===== src/rtl/pc_fetch_sequencer.sv =====
// Next-PC and hold control for the program-counter register: boot vector, sequential
// fetch, branch/jump redirects, hazard stalls, imem wait with timeout, and halt.
module pc_fetch_sequencer #(
  parameter int PC_W        = 8,
  parameter int RESET_VEC   = 0,
  parameter int INC         = 1,
  parameter int BOOT_CYCLES = 2,
  parameter int MAX_WAIT    = 15
) (
  input  logic            clock,
  input  logic            reset,
  input  logic [PC_W-1:0] pc_cur,
  input  logic            branch_taken,
  input  logic [PC_W-1:0] branch_target,
  input  logic            jump,
  input  logic [PC_W-1:0] jump_target,
  input  logic            stall_req,
  input  logic            imem_ready,
  input  logic            halt_req,
  input  logic            resume,
  output logic [31:0]     pc_next,
  output logic            pc_hold,
  output logic            fetch_valid,
  output logic [1:0]      fsm_state,
  output logic            timeout_err
);

  typedef enum logic [1:0] {
    ST_BOOT  = 2'd0,
    ST_FETCH = 2'd1,
    ST_WAIT  = 2'd2,
    ST_HALT  = 2'd3
  } state_t;

  localparam int BW = $clog2(BOOT_CYCLES + 1);
  localparam int WW = $clog2(MAX_WAIT + 1);
  localparam logic [PC_W-1:0] VEC   = PC_W'(RESET_VEC);
  localparam logic [PC_W-1:0] INC_V = PC_W'(INC);

  state_t          state;
  logic [BW-1:0]   boot_cnt;
  logic [WW-1:0]   wait_cnt;
  logic            pending_valid;
  logic [PC_W-1:0] pending_target;

  logic            accept;
  logic            advance;
  logic [PC_W-1:0] sel_pc;
  logic [PC_W-1:0] next_pc;

  assign fsm_state = state;
  assign pc_next   = 32'(next_pc);

  // WAIT with imem_ready behaves exactly like an accepting FETCH cycle.
  always_comb begin
    accept      = ((state == ST_FETCH) || (state == ST_WAIT)) && imem_ready;
    advance     = accept && !halt_req && !stall_req;
    sel_pc      = pc_cur + INC_V;
    if (pending_valid) sel_pc = pending_target;
    if (branch_taken)  sel_pc = branch_target;
    if (jump)          sel_pc = jump_target;
    next_pc     = pc_cur;
    pc_hold     = 1'b1;
    fetch_valid = 1'b0;
    if (!reset) begin
      next_pc = VEC;
    end else if (state == ST_BOOT) begin
      next_pc = VEC;
      pc_hold = 1'b0;
    end else begin
      fetch_valid = accept;
      pc_hold     = !advance;
      if (advance) next_pc = sel_pc;
    end
  end

  always_ff @(posedge clock or negedge reset) begin
    if (!reset) begin
      state          <= ST_BOOT;
      boot_cnt       <= '0;
      wait_cnt       <= '0;
      pending_valid  <= 1'b0;
      pending_target <= '0;
      timeout_err    <= 1'b0;
    end else begin
      // Redirects seen while the PC is held are parked; any advance consumes them.
      if (pc_hold && (jump || branch_taken)) begin
        pending_valid  <= 1'b1;
        pending_target <= jump ? jump_target : branch_target;
      end else if (advance) begin
        pending_valid  <= 1'b0;
      end

      case (state)
        ST_BOOT: begin
          if (boot_cnt == BW'(BOOT_CYCLES - 1)) begin
            boot_cnt <= '0;
            state    <= ST_FETCH;
          end else begin
            boot_cnt <= boot_cnt + BW'(1);
          end
        end
        ST_FETCH: begin
          if (!imem_ready) begin
            if (MAX_WAIT <= 1) begin
              timeout_err <= 1'b1;
              state       <= ST_HALT;
            end else begin
              wait_cnt <= WW'(1);
              state    <= ST_WAIT;
            end
          end else if (halt_req) begin
            state <= ST_HALT;
          end
        end
        ST_WAIT: begin
          if (imem_ready) begin
            wait_cnt <= '0;
            state    <= halt_req ? ST_HALT : ST_FETCH;
          end else if (wait_cnt >= WW'(MAX_WAIT - 1)) begin
            wait_cnt    <= '0;
            timeout_err <= 1'b1;
            state       <= ST_HALT;
          end else begin
            wait_cnt <= wait_cnt + WW'(1);
          end
        end
        ST_HALT: begin
          if (resume) state <= ST_FETCH;
        end
        default: state <= ST_BOOT;
      endcase
    end
  end

endmodule


===== config.mk =====
export PLATFORM = asap7
export DESIGN_NAME = pc_fetch_sequencer
export DESIGN_NICKNAME = d
export VERILOG_FILES = /design/src/rtl/pc_fetch_sequencer.sv
export SDC_FILE = /design/constraint.sdc
export NUM_CORES = 1
export LEC_CHECK = 0
export BUFFER_PORTS_ARGS = -buffer_cell BUFx2_ASAP7_75t_R
export CAP_MARGIN = 20
export CORE_MARGIN = 1.2
export CORE_UTILIZATION = 45
export CORNER = TC
export DETAILED_ROUTE_END_ITERATION = 12
export PLACE_DENSITY = 0.74
export SLEW_MARGIN = 25
export SYNTH_ARGS = -nofsm -noshare
export SYNTH_HDL_FRONTEND = slang
export SYNTH_SLANG_ARGS = --single-unit

===== constraint.sdc =====
# times in ps, capacitances in fF
create_clock -name clock -period 702 [get_ports clock]
set_clock_uncertainty 10 [all_clocks]
set_input_delay 105.3 -clock clock [delete_from_list [all_inputs] [get_ports clock]]
set_output_delay 105.3 -clock clock [all_outputs]
set_load 2 [all_outputs]

===== asap7_excerpts/config.mk =====
# Some lines of asap7/config.mk
# The design's config.mk overrides what is set with ?=.
export DONT_USE_CELLS          = *x1p*_ASAP7* *xp*_ASAP7*
export DONT_USE_CELLS          += SDF* ICG*
export MIN_ROUTING_LAYER       ?= M2
export MIN_CLK_ROUTING_LAYER   ?= M4
export MAX_ROUTING_LAYER       ?= M7

===== asap7_excerpts/tech.lef =====
# Some lines of asap7/lef/asap7_tech_1x_201209.lef
LAYER M1
  TYPE ROUTING ;
  DIRECTION VERTICAL ;
  PITCH 0.036 ;
  WIDTH 0.018 ;
END M1
LAYER M2
  TYPE ROUTING ;
  DIRECTION HORIZONTAL ;
  WIDTH 0.018 ;
  PITCH 0.045 0.036 ;
END M2
LAYER M3
  TYPE ROUTING ;
  DIRECTION VERTICAL ;
  PITCH 0.036 ;
  WIDTH 0.018 ;
END M3
LAYER M4
  TYPE ROUTING ;
  DIRECTION HORIZONTAL ;
  PITCH 0.048 ;
  WIDTH 0.024 ;
END M4
LAYER M5
  TYPE ROUTING ;
  DIRECTION VERTICAL ;
  PITCH 0.048 ;
  WIDTH 0.024 ;
END M5
LAYER M6
  TYPE ROUTING ;
  DIRECTION HORIZONTAL ;
  PITCH 0.064 ;
  WIDTH 0.032 ;
END M6
LAYER M7
  TYPE ROUTING ;
  DIRECTION VERTICAL ;
  PITCH 0.064 ;
  WIDTH 0.032 ;
  TYPE ROUTING ;
  DIRECTION VERTICAL ;
END M7
# Some lines of asap7/lef/asap7sc7p5t_28_R_1x_220121a.lef
SITE asap7sc7p5t
  CLASS CORE ;
  SIZE 0.054 BY 0.270 ;
END asap7sc7p5t

===== asap7_excerpts/setRC.tcl =====
# Some lines of asap7/setRC.tcl
# Resistance in kohm and capacitance in fF, per um of wire. Final timing uses extracted values instead.
set_layer_rc -layer M2 -resistance 4.62311E-02 -capacitance 1.84542E-01
set_layer_rc -layer M3 -resistance 3.63251E-02 -capacitance 1.53955E-01
set_layer_rc -layer M4 -resistance 2.03083E-02 -capacitance 1.89434E-01
set_layer_rc -layer M5 -resistance 1.93005E-02 -capacitance 1.71593E-01
set_layer_rc -layer M6 -resistance 1.18619E-02 -capacitance 1.76146E-01
set_layer_rc -layer M7 -resistance 1.25311E-02 -capacitance 1.47030E-01
set_wire_rc -signal -resistance 3.23151E-02 -capacitance 1.73323E-01
set_wire_rc -clock -resistance 5.13971E-02 -capacitance 1.44549E-01

===== asap7_excerpts/cells.lib =====
/* Parts of the Liberty data used for synthesis and timing (excerpt, values as in the source).
   Cells: for some kinds of gate, the type with the most instances after synthesis (run 1). It also
   covers part of the worst setup path after synthesis (run 1). Delay tables are given for some arcs
   of that path, cut to the rows and columns near its slews and loads. Of an arc's conditions, only
   those that set its delay on the path are kept. The other tables are samples, cut to their first
   index points. All files have the units and conditions of the first. Other cells, attributes and
   tables are omitted. */
/* asap7/lib/NLDM/asap7sc7p5t_AO_RVT_TT_nldm_211120.lib.gz */
library (asap7sc7p5t_AO_RVT_TT_nldm_211120) {
  delay_model : table_lookup;
  capacitive_load_unit (1,ff);
  leakage_power_unit : "1pW";
  time_unit : "1ps";
  voltage_unit : "1V";
  nom_temperature : 25;
  nom_voltage : 0.7;
  operating_conditions (PVT_0P7V_25C) {
    process : 1;
    temperature : 25;
    voltage : 0.7;
  }
  cell (AO21x1_ASAP7_75t_R) {
    area : 0.08748;
    leakage_power () {
      value : 121.333;
    }
    pin (Y) {
      direction : output;
      function : "(A1 * A2) + (B)";
      max_capacitance : 46.08;
    }
    pin (A1) {
      direction : input;
      capacitance : 0.556025;
    }
    pin (A2) {
      direction : input;
      capacitance : 0.57002;
    }
    pin (B) {
      direction : input;
      capacitance : 0.570737;
    }
  }
}
/* asap7/lib/NLDM/asap7sc7p5t_INVBUF_RVT_TT_nldm_220122.lib.gz */
library (asap7sc7p5t_INVBUF_RVT_TT_nldm_211120) {
  cell (BUFx2_ASAP7_75t_R) {
    area : 0.0729;
    leakage_power () {
      value : 136.426;
    }
    pin (Y) {
      direction : output;
      function : "A";
      max_capacitance : 92.16;
    }
    pin (A) {
      direction : input;
      capacitance : 0.534279;
    }
  }
  cell (INVx1_ASAP7_75t_R) {
    area : 0.04374;
    leakage_power () {
      value : 51.1588;
    }
    pin (Y) {
      direction : output;
      function : "!A";
      max_capacitance : 46.08;
    }
    pin (A) {
      direction : input;
      capacitance : 0.619928;
    }
  }
}
/* asap7/lib/NLDM/asap7sc7p5t_OA_RVT_TT_nldm_211120.lib.gz */
library (asap7sc7p5t_OA_RVT_TT_nldm_211120) {
  lu_table_template (delay_template_7x7_x1) {
    variable_1 : input_net_transition;
    variable_2 : total_output_net_capacitance;
  }
  cell (OA211x2_ASAP7_75t_R) {
    area : 0.11664;
    pin (Y) {
      direction : output;
      function : "(A1 * B * C) + (A2 * B * C)";
      max_capacitance : 92.16;
      timing () {
        related_pin : "B";
        timing_sense : positive_unate;
        timing_type : combinational;
        when : "(A1 * A2 * C)";
        cell_fall (delay_template_7x7_x1) {
          index_1 ("10, 20");
          index_2 ("1.44, 2.88");
          values ( \
            "36.8354, 40.8781", \
            "40.1358, 44.159" \
          );
        }
      }
    }
    pin (A1) {
      direction : input;
      capacitance : 0.488092;
    }
    pin (A2) {
      direction : input;
      capacitance : 0.516908;
    }
    pin (B) {
      direction : input;
      capacitance : 0.393812;
    }
    pin (C) {
      direction : input;
      capacitance : 0.404454;
    }
  }
}
/* asap7/lib/NLDM/asap7sc7p5t_SEQ_RVT_TT_nldm_220123.lib */
library (asap7sc7p5t_SEQ_RVT_TT_nldm_220123) {
  power_lut_template (passive_power_template_7x1) {
    variable_1 : input_transition_time;
  }
  cell (DFFASRHQNx1_ASAP7_75t_R) {
    area : 0.37908;
    leakage_power () {
      value : 288.555;
    }
    pin (QN) {
      direction : output;
      function : "IQN";
      max_capacitance : 46.08;
    }
    pin (CLK) {
      direction : input;
      capacitance : 0.462899;
      internal_power () {
        when : "(!D * !RESETN * !SETN * !QN)";
        rise_power (passive_power_template_7x1) {
          index_1 ("5, 10, 20");
          values ( \
            "0.267014, 0.264108, 0.259228" \
          );
        }
      }
    }
    pin (D) {
      direction : input;
      capacitance : 0.561679;
    }
    pin (RESETN) {
      direction : input;
      capacitance : 0.73979;
    }
    pin (SETN) {
      direction : input;
      capacitance : 1.07945;
    }
    ff (IQN,IQNN) {
      clear : "!SETN";
      clocked_on : "CLK";
      next_state : "!D";
      preset : "!RESETN";
    }
  }
}
/* asap7/lib/NLDM/asap7sc7p5t_SIMPLE_RVT_TT_nldm_211120.lib.gz */
library (asap7sc7p5t_SIMPLE_RVT_TT_nldm_211120) {
  lu_table_template (delay_template_7x7_x1) {
    variable_1 : input_net_transition;
    variable_2 : total_output_net_capacitance;
  }
  cell (AND4x1_ASAP7_75t_R) {
    area : 0.10206;
    pin (Y) {
      direction : output;
      function : "(A * B * C * D)";
      max_capacitance : 46.08;
      timing () {
        related_pin : "D";
        timing_sense : positive_unate;
        timing_type : combinational;
        cell_rise (delay_template_7x7_x1) {
          index_1 ("5, 10, 20, 40");
          index_2 ("1.44, 2.88, 5.76");
          values ( \
            "33.749, 40.7354, 53.0173", \
            "34.6569, 41.6379, 53.9234", \
            "36.2086, 43.1849, 55.4628", \
            "38.8643, 45.865, 58.1706" \
          );
        }
      }
    }
    pin (A) {
      direction : input;
      capacitance : 0.59462;
    }
    pin (B) {
      direction : input;
      capacitance : 0.552521;
    }
    pin (C) {
      direction : input;
      capacitance : 0.549304;
    }
    pin (D) {
      direction : input;
      capacitance : 0.567779;
    }
  }
  cell (NOR2x1_ASAP7_75t_R) {
    area : 0.08748;
    pin (Y) {
      direction : output;
      function : "(!A * !B)";
      max_capacitance : 46.08;
      timing () {
        related_pin : "A";
        timing_sense : negative_unate;
        timing_type : combinational;
        cell_fall (delay_template_7x7_x1) {
          index_1 ("10, 20, 40");
          index_2 ("0.72, 1.44, 2.88");
          values ( \
            "10.4794, 12.9493, 17.715", \
            "13.661, 16.4268, 21.2972", \
            "18.1092, 21.9899, 28.065" \
          );
        }
      }
    }
    pin (A) {
      direction : input;
      capacitance : 1.00136;
    }
    pin (B) {
      direction : input;
      capacitance : 1.01718;
    }
  }
  cell (OR5x1_ASAP7_75t_R) {
    area : 0.11664;
    pin (Y) {
      direction : output;
      function : "(A) + (B) + (C) + (D) + (E)";
      max_capacitance : 46.08;
      timing () {
        related_pin : "D";
        timing_sense : positive_unate;
        timing_type : combinational;
        cell_fall (delay_template_7x7_x1) {
          index_1 ("5, 10, 20");
          index_2 ("0.72, 1.44");
          values ( \
            "44.6908, 49.2115", \
            "45.8259, 50.3696", \
            "47.8468, 52.3726" \
          );
        }
      }
    }
    pin (A) {
      direction : input;
      capacitance : 0.516661;
    }
    pin (B) {
      direction : input;
      capacitance : 0.469667;
    }
    pin (C) {
      direction : input;
      capacitance : 0.468006;
    }
    pin (D) {
      direction : input;
      capacitance : 0.468636;
    }
    pin (E) {
      direction : input;
      capacitance : 0.505944;
    }
  }
}

**Use of the excerpt's cells after synthesis (run 1)**

Instances and area:

| cell type | count | area (sq um) |
|---|---|---|
| BUFx2 | 29 | 2.114 |
| INVx1 | 20 | 0.875 |
| DFFASRHQNx1 | 18 | 6.823 |
| AO21x1 | 17 | 1.487 |
| OA211x2 | 14 | 1.633 |
| NOR2x1 | 9 | 0.787 |
| AND4x1 | 5 | 0.510 |
| OR5x1 | 1 | 0.117 |
| types not in the excerpt (27) | 87 | 9.331 |
| total | 200 | 23.678 |

**Slew, load and delay along the worst setup path after synthesis (run 1)**

Ideal clock, no wire load.

- Kind: in2out
- Input arrival: 105.3 ps

Arcs:

| cell type | pins | transitions | input slew (ps) | load (fF) | cell delay (ps) | arrival at the output (ps) |
|---|---|---|---|---|---|---|
| AND4x1 | D -> Y | rise -> rise | 0.0 | 3.06 | 40.6 | 145.9 |
| AND4x1 | D -> Y | rise -> rise | 34.4 | 1.53 | 38.6 | 184.4 |
| NOR2x1 | A -> Y | rise -> fall | 21.9 | 0.47 | 13.1 | 197.5 |
| OR5x1 | D -> Y | fall -> fall | 12.0 | 0.39 | 44.1 | 241.7 |
| OA211x2 | B -> Y | fall -> fall | 13.7 | 2.00 | 39.6 | 281.3 |

- Arrival: 281.3 ps
- Data required time: 586.7 ps
- Path slack: 305.4 ps

==> impl_metrics.tcl, run 1 <==
set metrics [dict create \
    status "completed" \
    dpl_cell_area_sq_um 27.6 \
    ys_seq_area_share_pct 28.8 \
    clk_pin_slew_ps 31 \
    hold_viol 0 \
    period_share_pct 69.2 \
    drive_above_1_share_pct 35.7 \
    crit_type "flop to output port" \
    clk_latency_ps 46 \
    hpwl_microns 395 \
    n_fill_cell 331 \
    required_ps 587 \
    num_rows 26 \
    grt-ovfl-total 0 \
    vias_per_cell 6.07 \
    syn_area_per_cell_sq_um 0.118 \
    cp.arrival_ps 371 \
    slew_violations 0 \
    synthXorXnorAreaFrac_pct 5.54 \
    fmax_mhz 2060 \
    final_cells 307 \
    crit_path_end_kind "output port" \
    post_cts_resized 0 \
    syn_area_sq_um 23.7 \
    initial_core_util_pct 47.0 \
    ys_seq_elements 18 \
    drtAntennaViolNets 0 \
    coreArea_sq_um 50.4 \
    slew_headroom_pct 59.2 \
    min_period_ps 486 \
    n_antenna_cell 0 \
    tightest_slew_ps 131 \
    cts_tree "done" \
    io_pins 69 \
    vias 1865 \
    drc 0 \
    first_global_vias 1859 \
    finalWirelength_microns 494 \
    grt_max_degree 24 \
    drt_pass1_iterations 4 \
    io_buffer_count 44 \
    clockBufferDepth 2 \
    dieArea_sq_um 93.2 \
    drv_cap 0 \
    die_h_microns 9.65 \
    crit_fanout 10 \
    place_inst 303 \
    timing.final.ws_setup_ps 216 \
    setup_viol_count_final 0 \
    holdBufCountCts 0 \
    worstHoldPathType "flop to flop" \
    wl_per_cell_microns 1.61 \
    tns_ps 0 \
    power_density_nw_per_um2 5690 \
    place_ws_ps 240 \
    syn_inst 200 \
    synthDistinctLibCells 35 \
    synthSimpleGateAreaFrac_pct 21.7 \
    synth-adder-area-share_pct 0 \
    numCtsBuffers 3 \
    ir_drop_mv 1.27 \
    cts_sinks 18 \
    cts_root_buffer "BUFx2" \
    final_area_sq_um 28.0 \
    gp_congestion 0.549 \
    synth-compound-area-share_pct 28.4 \
    startpoint_type "flop" \
    yosys_warnings 1 \
    layout.nets 288 \
    htree_num_levels 1 \
    grt_pass1_wl_microns 774 \
    synth_comb_area_leader "compound AO/OA/AOI/OAI gates" \
    first_iter_violations 77 \
    synthToLayoutAreaGrowth_pct 18.1 \
    die_w_microns 9.65 \
    cts_setup_buffers 0 \
    rsz0062_at_grt "no" \
    grt.total_usage_pct 6.55 \
    p_leak_nw 18.3 \
]
[sequential cells by signal, indices dropped and copies added, names as in the netlist]
signal	count
pending_target	8
wait_cnt	4
boot_cnt	2
fsm_state	2
pending_valid	1
timeout_err	1
[layer usage]
| metal | vias to the layer above | global-route usage, % | wire, microns |
|---|---|---|---|
| M7 | - | 0 | 0 |
| M6 | 0 | 0 | 0 |
| M5 | 0 | 3.42 | 42 |
| M4 | 41 | 2.84 | 63 |
| M3 | 130 | 12.4 | 215 |
| M2 | 962 | 13.4 | 173 |
| M1 | 732 | - | - |
[Yosys cell counts]
cell type    number  area, sq um
DFFASRHQNx1      18         6.82
OR4x2             1        0.117
XNOR2x2           1        0.160
AND3x1            6        0.525
OA211x2          14         1.63
NAND2x1          14         1.22
AO21x1           17         1.49
AO21x2            1        0.102
AND2x2            6        0.525
AO32x1            1        0.117
BUFx3             2        0.175
XOR2x2            5        0.802
OR4x1             1        0.102
OA22x2            1        0.146
AO22x1            1        0.131
AO221x1           6        0.875
BUFx6f            2        0.292
OA21x2            8        0.816
OAI21x1           1        0.117
OAI22x1           1        0.146
OR5x1             1        0.117
AOI21x1          10         1.17
AND4x1            5        0.510
TIEHIx1           1       0.0437
AND5x1            1        0.117
INVx1            20        0.875
OR2x2             4        0.350
NOR2x1            9        0.787
XNOR2x1           1        0.175
OR3x1             7        0.612
NOR3x1            1        0.160
BUFx2            29         2.11
XOR2x1            1        0.175
TIELOx1           1       0.0437
INVx2             2        0.117
[power by group]
group | internal (mW) | switching (mW)
Clock | 0.00918 | 0.00969
Sequential | 0.0420 | 0.0155
Combinational | 0.0420 | 0.0408
Total | 0.0931 | 0.0660
[kinds of logic (layout without fill, tap and decap cells)]
family                 after synthesis  count (layout)
AND/OR/NAND/NOR                     56              56
flip-flops                          18              18
XOR/XNOR                             8               8
other                                2              42
AO/OA/AOI/OAI                       61              61
buffers and inverters               55              70
[worst max-delay path, stage by stage (launching register included)]
cell         delay [ps]
DFFASRHQNx1         101
XNOR2x1              37
OR4x2                64
AO221x1              38
OA211x2              35
AO21x2               25
BUFx2                21
[through the flow]
stage / hold slack, ps / power [mW] / util [%]
2_1_floorplan: 43.7 / 0.133 / -
3_3_place_gp: 46.7 / 0.141 / 54.7
3_5_place_dp: 47.2 / 0.141 / 54.7
4_1_cts: 45.5 / 0.160 / 55.5
5_1_grt: 48.6 / 0.167 / 55.5
6_report: 45.4 / 0.159 / 55.5
[placed cells by master, fill, tap and decap left out, types with 2 or more instances in the layout]
cell type    count
OR2x2            4
AO21x1          17
AND2x2           6
XOR2x2           5
INVx2            2
TIELOx1         24
DFFASRHQNx1     18
OA21x2           8
AO221x1          6
OR3x1            7
OA211x2         14
AOI21x1         10
NAND2x1         14
INVx1           20
AND4x1           5
BUFx2           47
AND3x1           6
TIEHIx1         18
NOR2x1           9
[path summary, 6_finish.rpt]
| check | startpoint | end | slack, ps | cells after the start |
|---|---|---|---|---|
| worst max-delay path | fsm_state[1]$_DFFE_PN0P_ | pc_next[6] | 216 | 6 |
| worst min-delay path | timeout_err$_DFFE_PN0P_ | timeout_err$_DFFE_PN0P_ | 45 | 1 |
| worst max register to register | fsm_state[0]$_DFFE_PN0P_ | pending_target[0]$_DFFE_PN0P_ | 360 | 5 |
| worst min register to register | timeout_err$_DFFE_PN0P_ | timeout_err$_DFFE_PN0P_ | 45 | 1 |
| max in group asynchronous | reset | fsm_state[0]$_DFFE_PN0P_ | 598 | 1 |
| min in group asynchronous | reset | wait_cnt[0]$_DFFE_PN0P_ | 58 | 1 |
[layout make-up]
cell class	count	area (sq um)	area share (%)
Tap cell	52	1.52	5.42
Timing Repair Buffer	44	3.21	11.5
Multi-Input combinational cell	125	13.2	47.2
Inverter	22	0.991	3.55
Clock buffer	4	0.394	1.41
Sequential cell	18	6.82	24.4
Tie cell	42	1.84	6.57
(Power assumes the default switching activity.)
==> inputs of run 2 (changes only) <==
--- a/config.mk
+++ b/config.mk
@@ -5,13 +5,14 @@
 export SDC_FILE = /design/constraint.sdc
 export NUM_CORES = 1
 export LEC_CHECK = 0
+export ABC_AREA = 1
 export BUFFER_PORTS_ARGS = -buffer_cell BUFx2_ASAP7_75t_R
 export CAP_MARGIN = 20
 export CORE_MARGIN = 1.2
 export CORE_UTILIZATION = 45
 export CORNER = TC
 export DETAILED_ROUTE_END_ITERATION = 12
-export PLACE_DENSITY = 0.74
+export PLACE_DENSITY = 0.75
 export SLEW_MARGIN = 25
 export SYNTH_ARGS = -nofsm -noshare
 export SYNTH_HDL_FRONTEND = slang
==> constraint.sdc (replaced) <==
# times in ps, capacitances in fF
create_clock -name clock -period 415 [get_ports clock]
set_clock_uncertainty 10 [all_clocks]
set_input_delay 62.25 -clock clock [delete_from_list [all_inputs] [get_ports clock]]
set_output_delay 62.25 -clock clock [all_outputs]
set_load 2 [all_outputs]
==> run 2 against run 1 <==
Compared with the run above:
- cell count up 12%
- combinational power rose by 110%
- first-iteration DRC count decreased by 74%
- via count up 7.8%
- die area increased by 11%
- highest routed layer unchanged
==> impl_metrics.tcl, run 2 <==
set metrics [dict create \
    status "completed" \
    cpMaxStageDelayCell "DFFASRHQNx1" \
    die_h_microns 10.2 \
    dr_wl_m4_microns 63 \
    syn_inst 228 \
    gp_congestion 0.561 \
    numCtsBuffers 3 \
    synthDistinctLibCells 30 \
    crit_top_cell "NOR2x2" \
    cp.arrival_ps 327 \
    required_ps 343 \
    vias 2010 \
    drv_cap 0 \
    finalWirelength_microns 531 \
    post_cts_resized 0 \
    ir_drop_mv 2.20 \
    ys_seq_elements 18 \
    clk_latency_ps 45 \
    fmax_mhz 2500 \
    grt-ovfl-total 0 \
    path_buf_inv 3 \
    yosys-top-cells-count "26 x BUFx2, 26 x INVx1, 20 x NAND2x1" \
    path_cells "INVx4 -> NOR2x2 -> NOR2x2 -> NOR2x2 -> INVx2 -> NOR3x1 -> AOI21x1 -> BUFx2" \
    min_period_ps 399 \
    regMostFlops "pending_target" \
    crit_path_max_incr_delay_ps 94 \
    crit_path_end_kind "output port" \
    first_global_vias 1938 \
    tns_ps 0 \
    yosys_warnings 1 \
    grt.total_usage_pct 6.38 \
    wl_m3_microns 238 \
    first_iter_violations 20 \
    hold_viol 0 \
    largestRegisters "pending_target x8, wait_cnt x4" \
    hpwl_microns 451 \
    syn_area_sq_um 27.0 \
    layout_commonest_cell "BUFx2" \
    grt_pass1_wl_microns 843 \
    layout.nets 323 \
    cts_root_buffer "BUFx2" \
    cts_sinks 18 \
    grt_max_degree 22 \
    top_layer "M5" \
    power_density_nw_per_um2 8700 \
    vias_per_cell 5.83 \
    final_cells 345 \
    synth_top_cells_by_area "DFFASRHQNx1 25%, OAI21x1 7.8%, AOI21x1 7.3%, BUFx2 7.0%, NAND2x1 6.5%" \
    place_inst 340 \
    synthToLayoutAreaGrowth_pct 17.3 \
    clockBufferDepth 2 \
    slew_headroom_pct 41.1 \
    dieArea_sq_um 103 \
    cts_tree "done" \
    wl_per_cell_microns 1.54 \
    io_pins 69 \
    coreArea_sq_um 58.0 \
    synth_ff_type "DFFASRHQNx1" \
    rsz0062_at_grt "no" \
    tightest_slew_ps 188 \
    critPathTopFamily "flip-flops" \
    die_w_microns 10.2 \
    largest_reg_flops 8 \
    holdBufCountCts 0 \
    num_rows 28 \
    synth_top_cell_by_area "DFFASRHQNx1" \
    period_share_pct 96.2 \
    p_leak_nw 21.6 \
    startpoint_type "flop" \
    io_buffer_count 44 \
    syn_area_per_cell_sq_um 0.119 \
    htree_num_levels 1 \
    drc 0 \
    async_flop_share_pct 100 \
    ys_seq_area_share_pct 25.2 \
    cts_setup_buffers 0 \
    layout_common_cells "47 x BUFx2, 26 x INVx1, 24 x TIELOx1, 20 x NAND2x1" \
    drt-m2-wl_microns 187 \
    clk_pin_slew_ps 30 \
    crit_fanout 13 \
    synth_top_area_share_pct 25.2 \
    crit_type "flop to output port" \
    setup_viol_count_final 0 \
    drtAntennaViolNets 0 \
    drt_pass1_iterations 2 \
    initial_core_util_pct 46.7 \
    n_antenna_cell 0 \
    worstHoldPathType "primary input to asynchronous set/reset pin" \
    drive_above_1_share_pct 35.3 \
    slew_violations 0 \
]
-- run 2: changes by cell type after synthesis, sizes merged, moves of 5 or more --
cell / delta
OAI21: +17
AND2: +8
AND4: -5
AO221: -6
OA211: -14
OA21: +5
NOR2: +9
INV: +8
AOI21: +7
NAND2: +18
-- run 2: cells by family (layout without fill, tap and decap cells) --
group | Yosys count | in the layout | synth area share, %
buffers and inverters | 59 | 80 | 14.6
other | 2 | 42 | 0.323
xor gates and xnor gates | 6 | 6 | 3.56
AOI/OAI and AO/OA | 70 | 70 | 28.0
and+or+nand+nor | 73 | 73 | 28.2
DFF | 18 | 18 | 25.2
-- run 2: report_power, final --
| group | internal (mW) | switching, mW |
|---|---|---|
| combinational | 0.0735 | 0.0998 |
| sequential | 0.0647 | 0.0148 |
| clock | 0.00757 | 0.0154 |
-- run 2: final timing paths --
path	startpoint	to	slack (ps)	cells past startpoint
min	reset	pending_target[4]$_DFFE_PN0P_	23	2
min reg2reg	boot_cnt[1]$_DFFE_PN0P_	boot_cnt[1]$_DFFE_PN0P_	56	2
min in group clock	branch_target[7]	pending_target[7]$_DFFE_PN0P_	28	3
max in group asynchronous	reset	pending_target[5]$_DFFE_PN0P_	347	2
max reg2reg	fsm_state[0]$_DFFE_PN0P_	pending_target[6]$_DFFE_PN0P_	92	7
max	fsm_state[0]$_DFFE_PN0P_	pc_next[1]	16	8
-- run 2: through the flow --
step | utilization (%) | instance area, sq um | hold slack [ps] | setup slack (ps) | power [mW]
3_3_place_gp | 53.9 | 31.3 | 55.2 | 69.8 | 0.247
4_1_cts | 54.3 | 31.5 | 23.6 | 8.02 | 0.271
5_1_grt | 54.7 | 31.7 | 22.1 | 0.446 | 0.288
6_report | 54.7 | 31.7 | 23.4 | 15.7 | 0.276
2_1_floorplan | - | 28.8 | 31.1 | 109 | 0.227
3_5_place_dp | 53.9 | 31.3 | 57.2 | 63.8 | 0.249
-- run 2: layer usage --
metal / vias up / track usage, %
M7: - / 0
M6: 0 / 0
M5: 0 / 3.00
M4: 43 / 2.72
M3: 114 / 12.1
M2: 1066 / 13.5
M1: 787 / -
-- run 2: cell type report --
cell class                 count  area (sq um)
clock buffer                   3         0.219
fill                         351          26.2
inverter                      30          1.50
multi-input combinational    149          16.2
sequential                    18          6.82
tap                           56          1.63
tie                           42          1.84
timing repair buffer          47          3.53
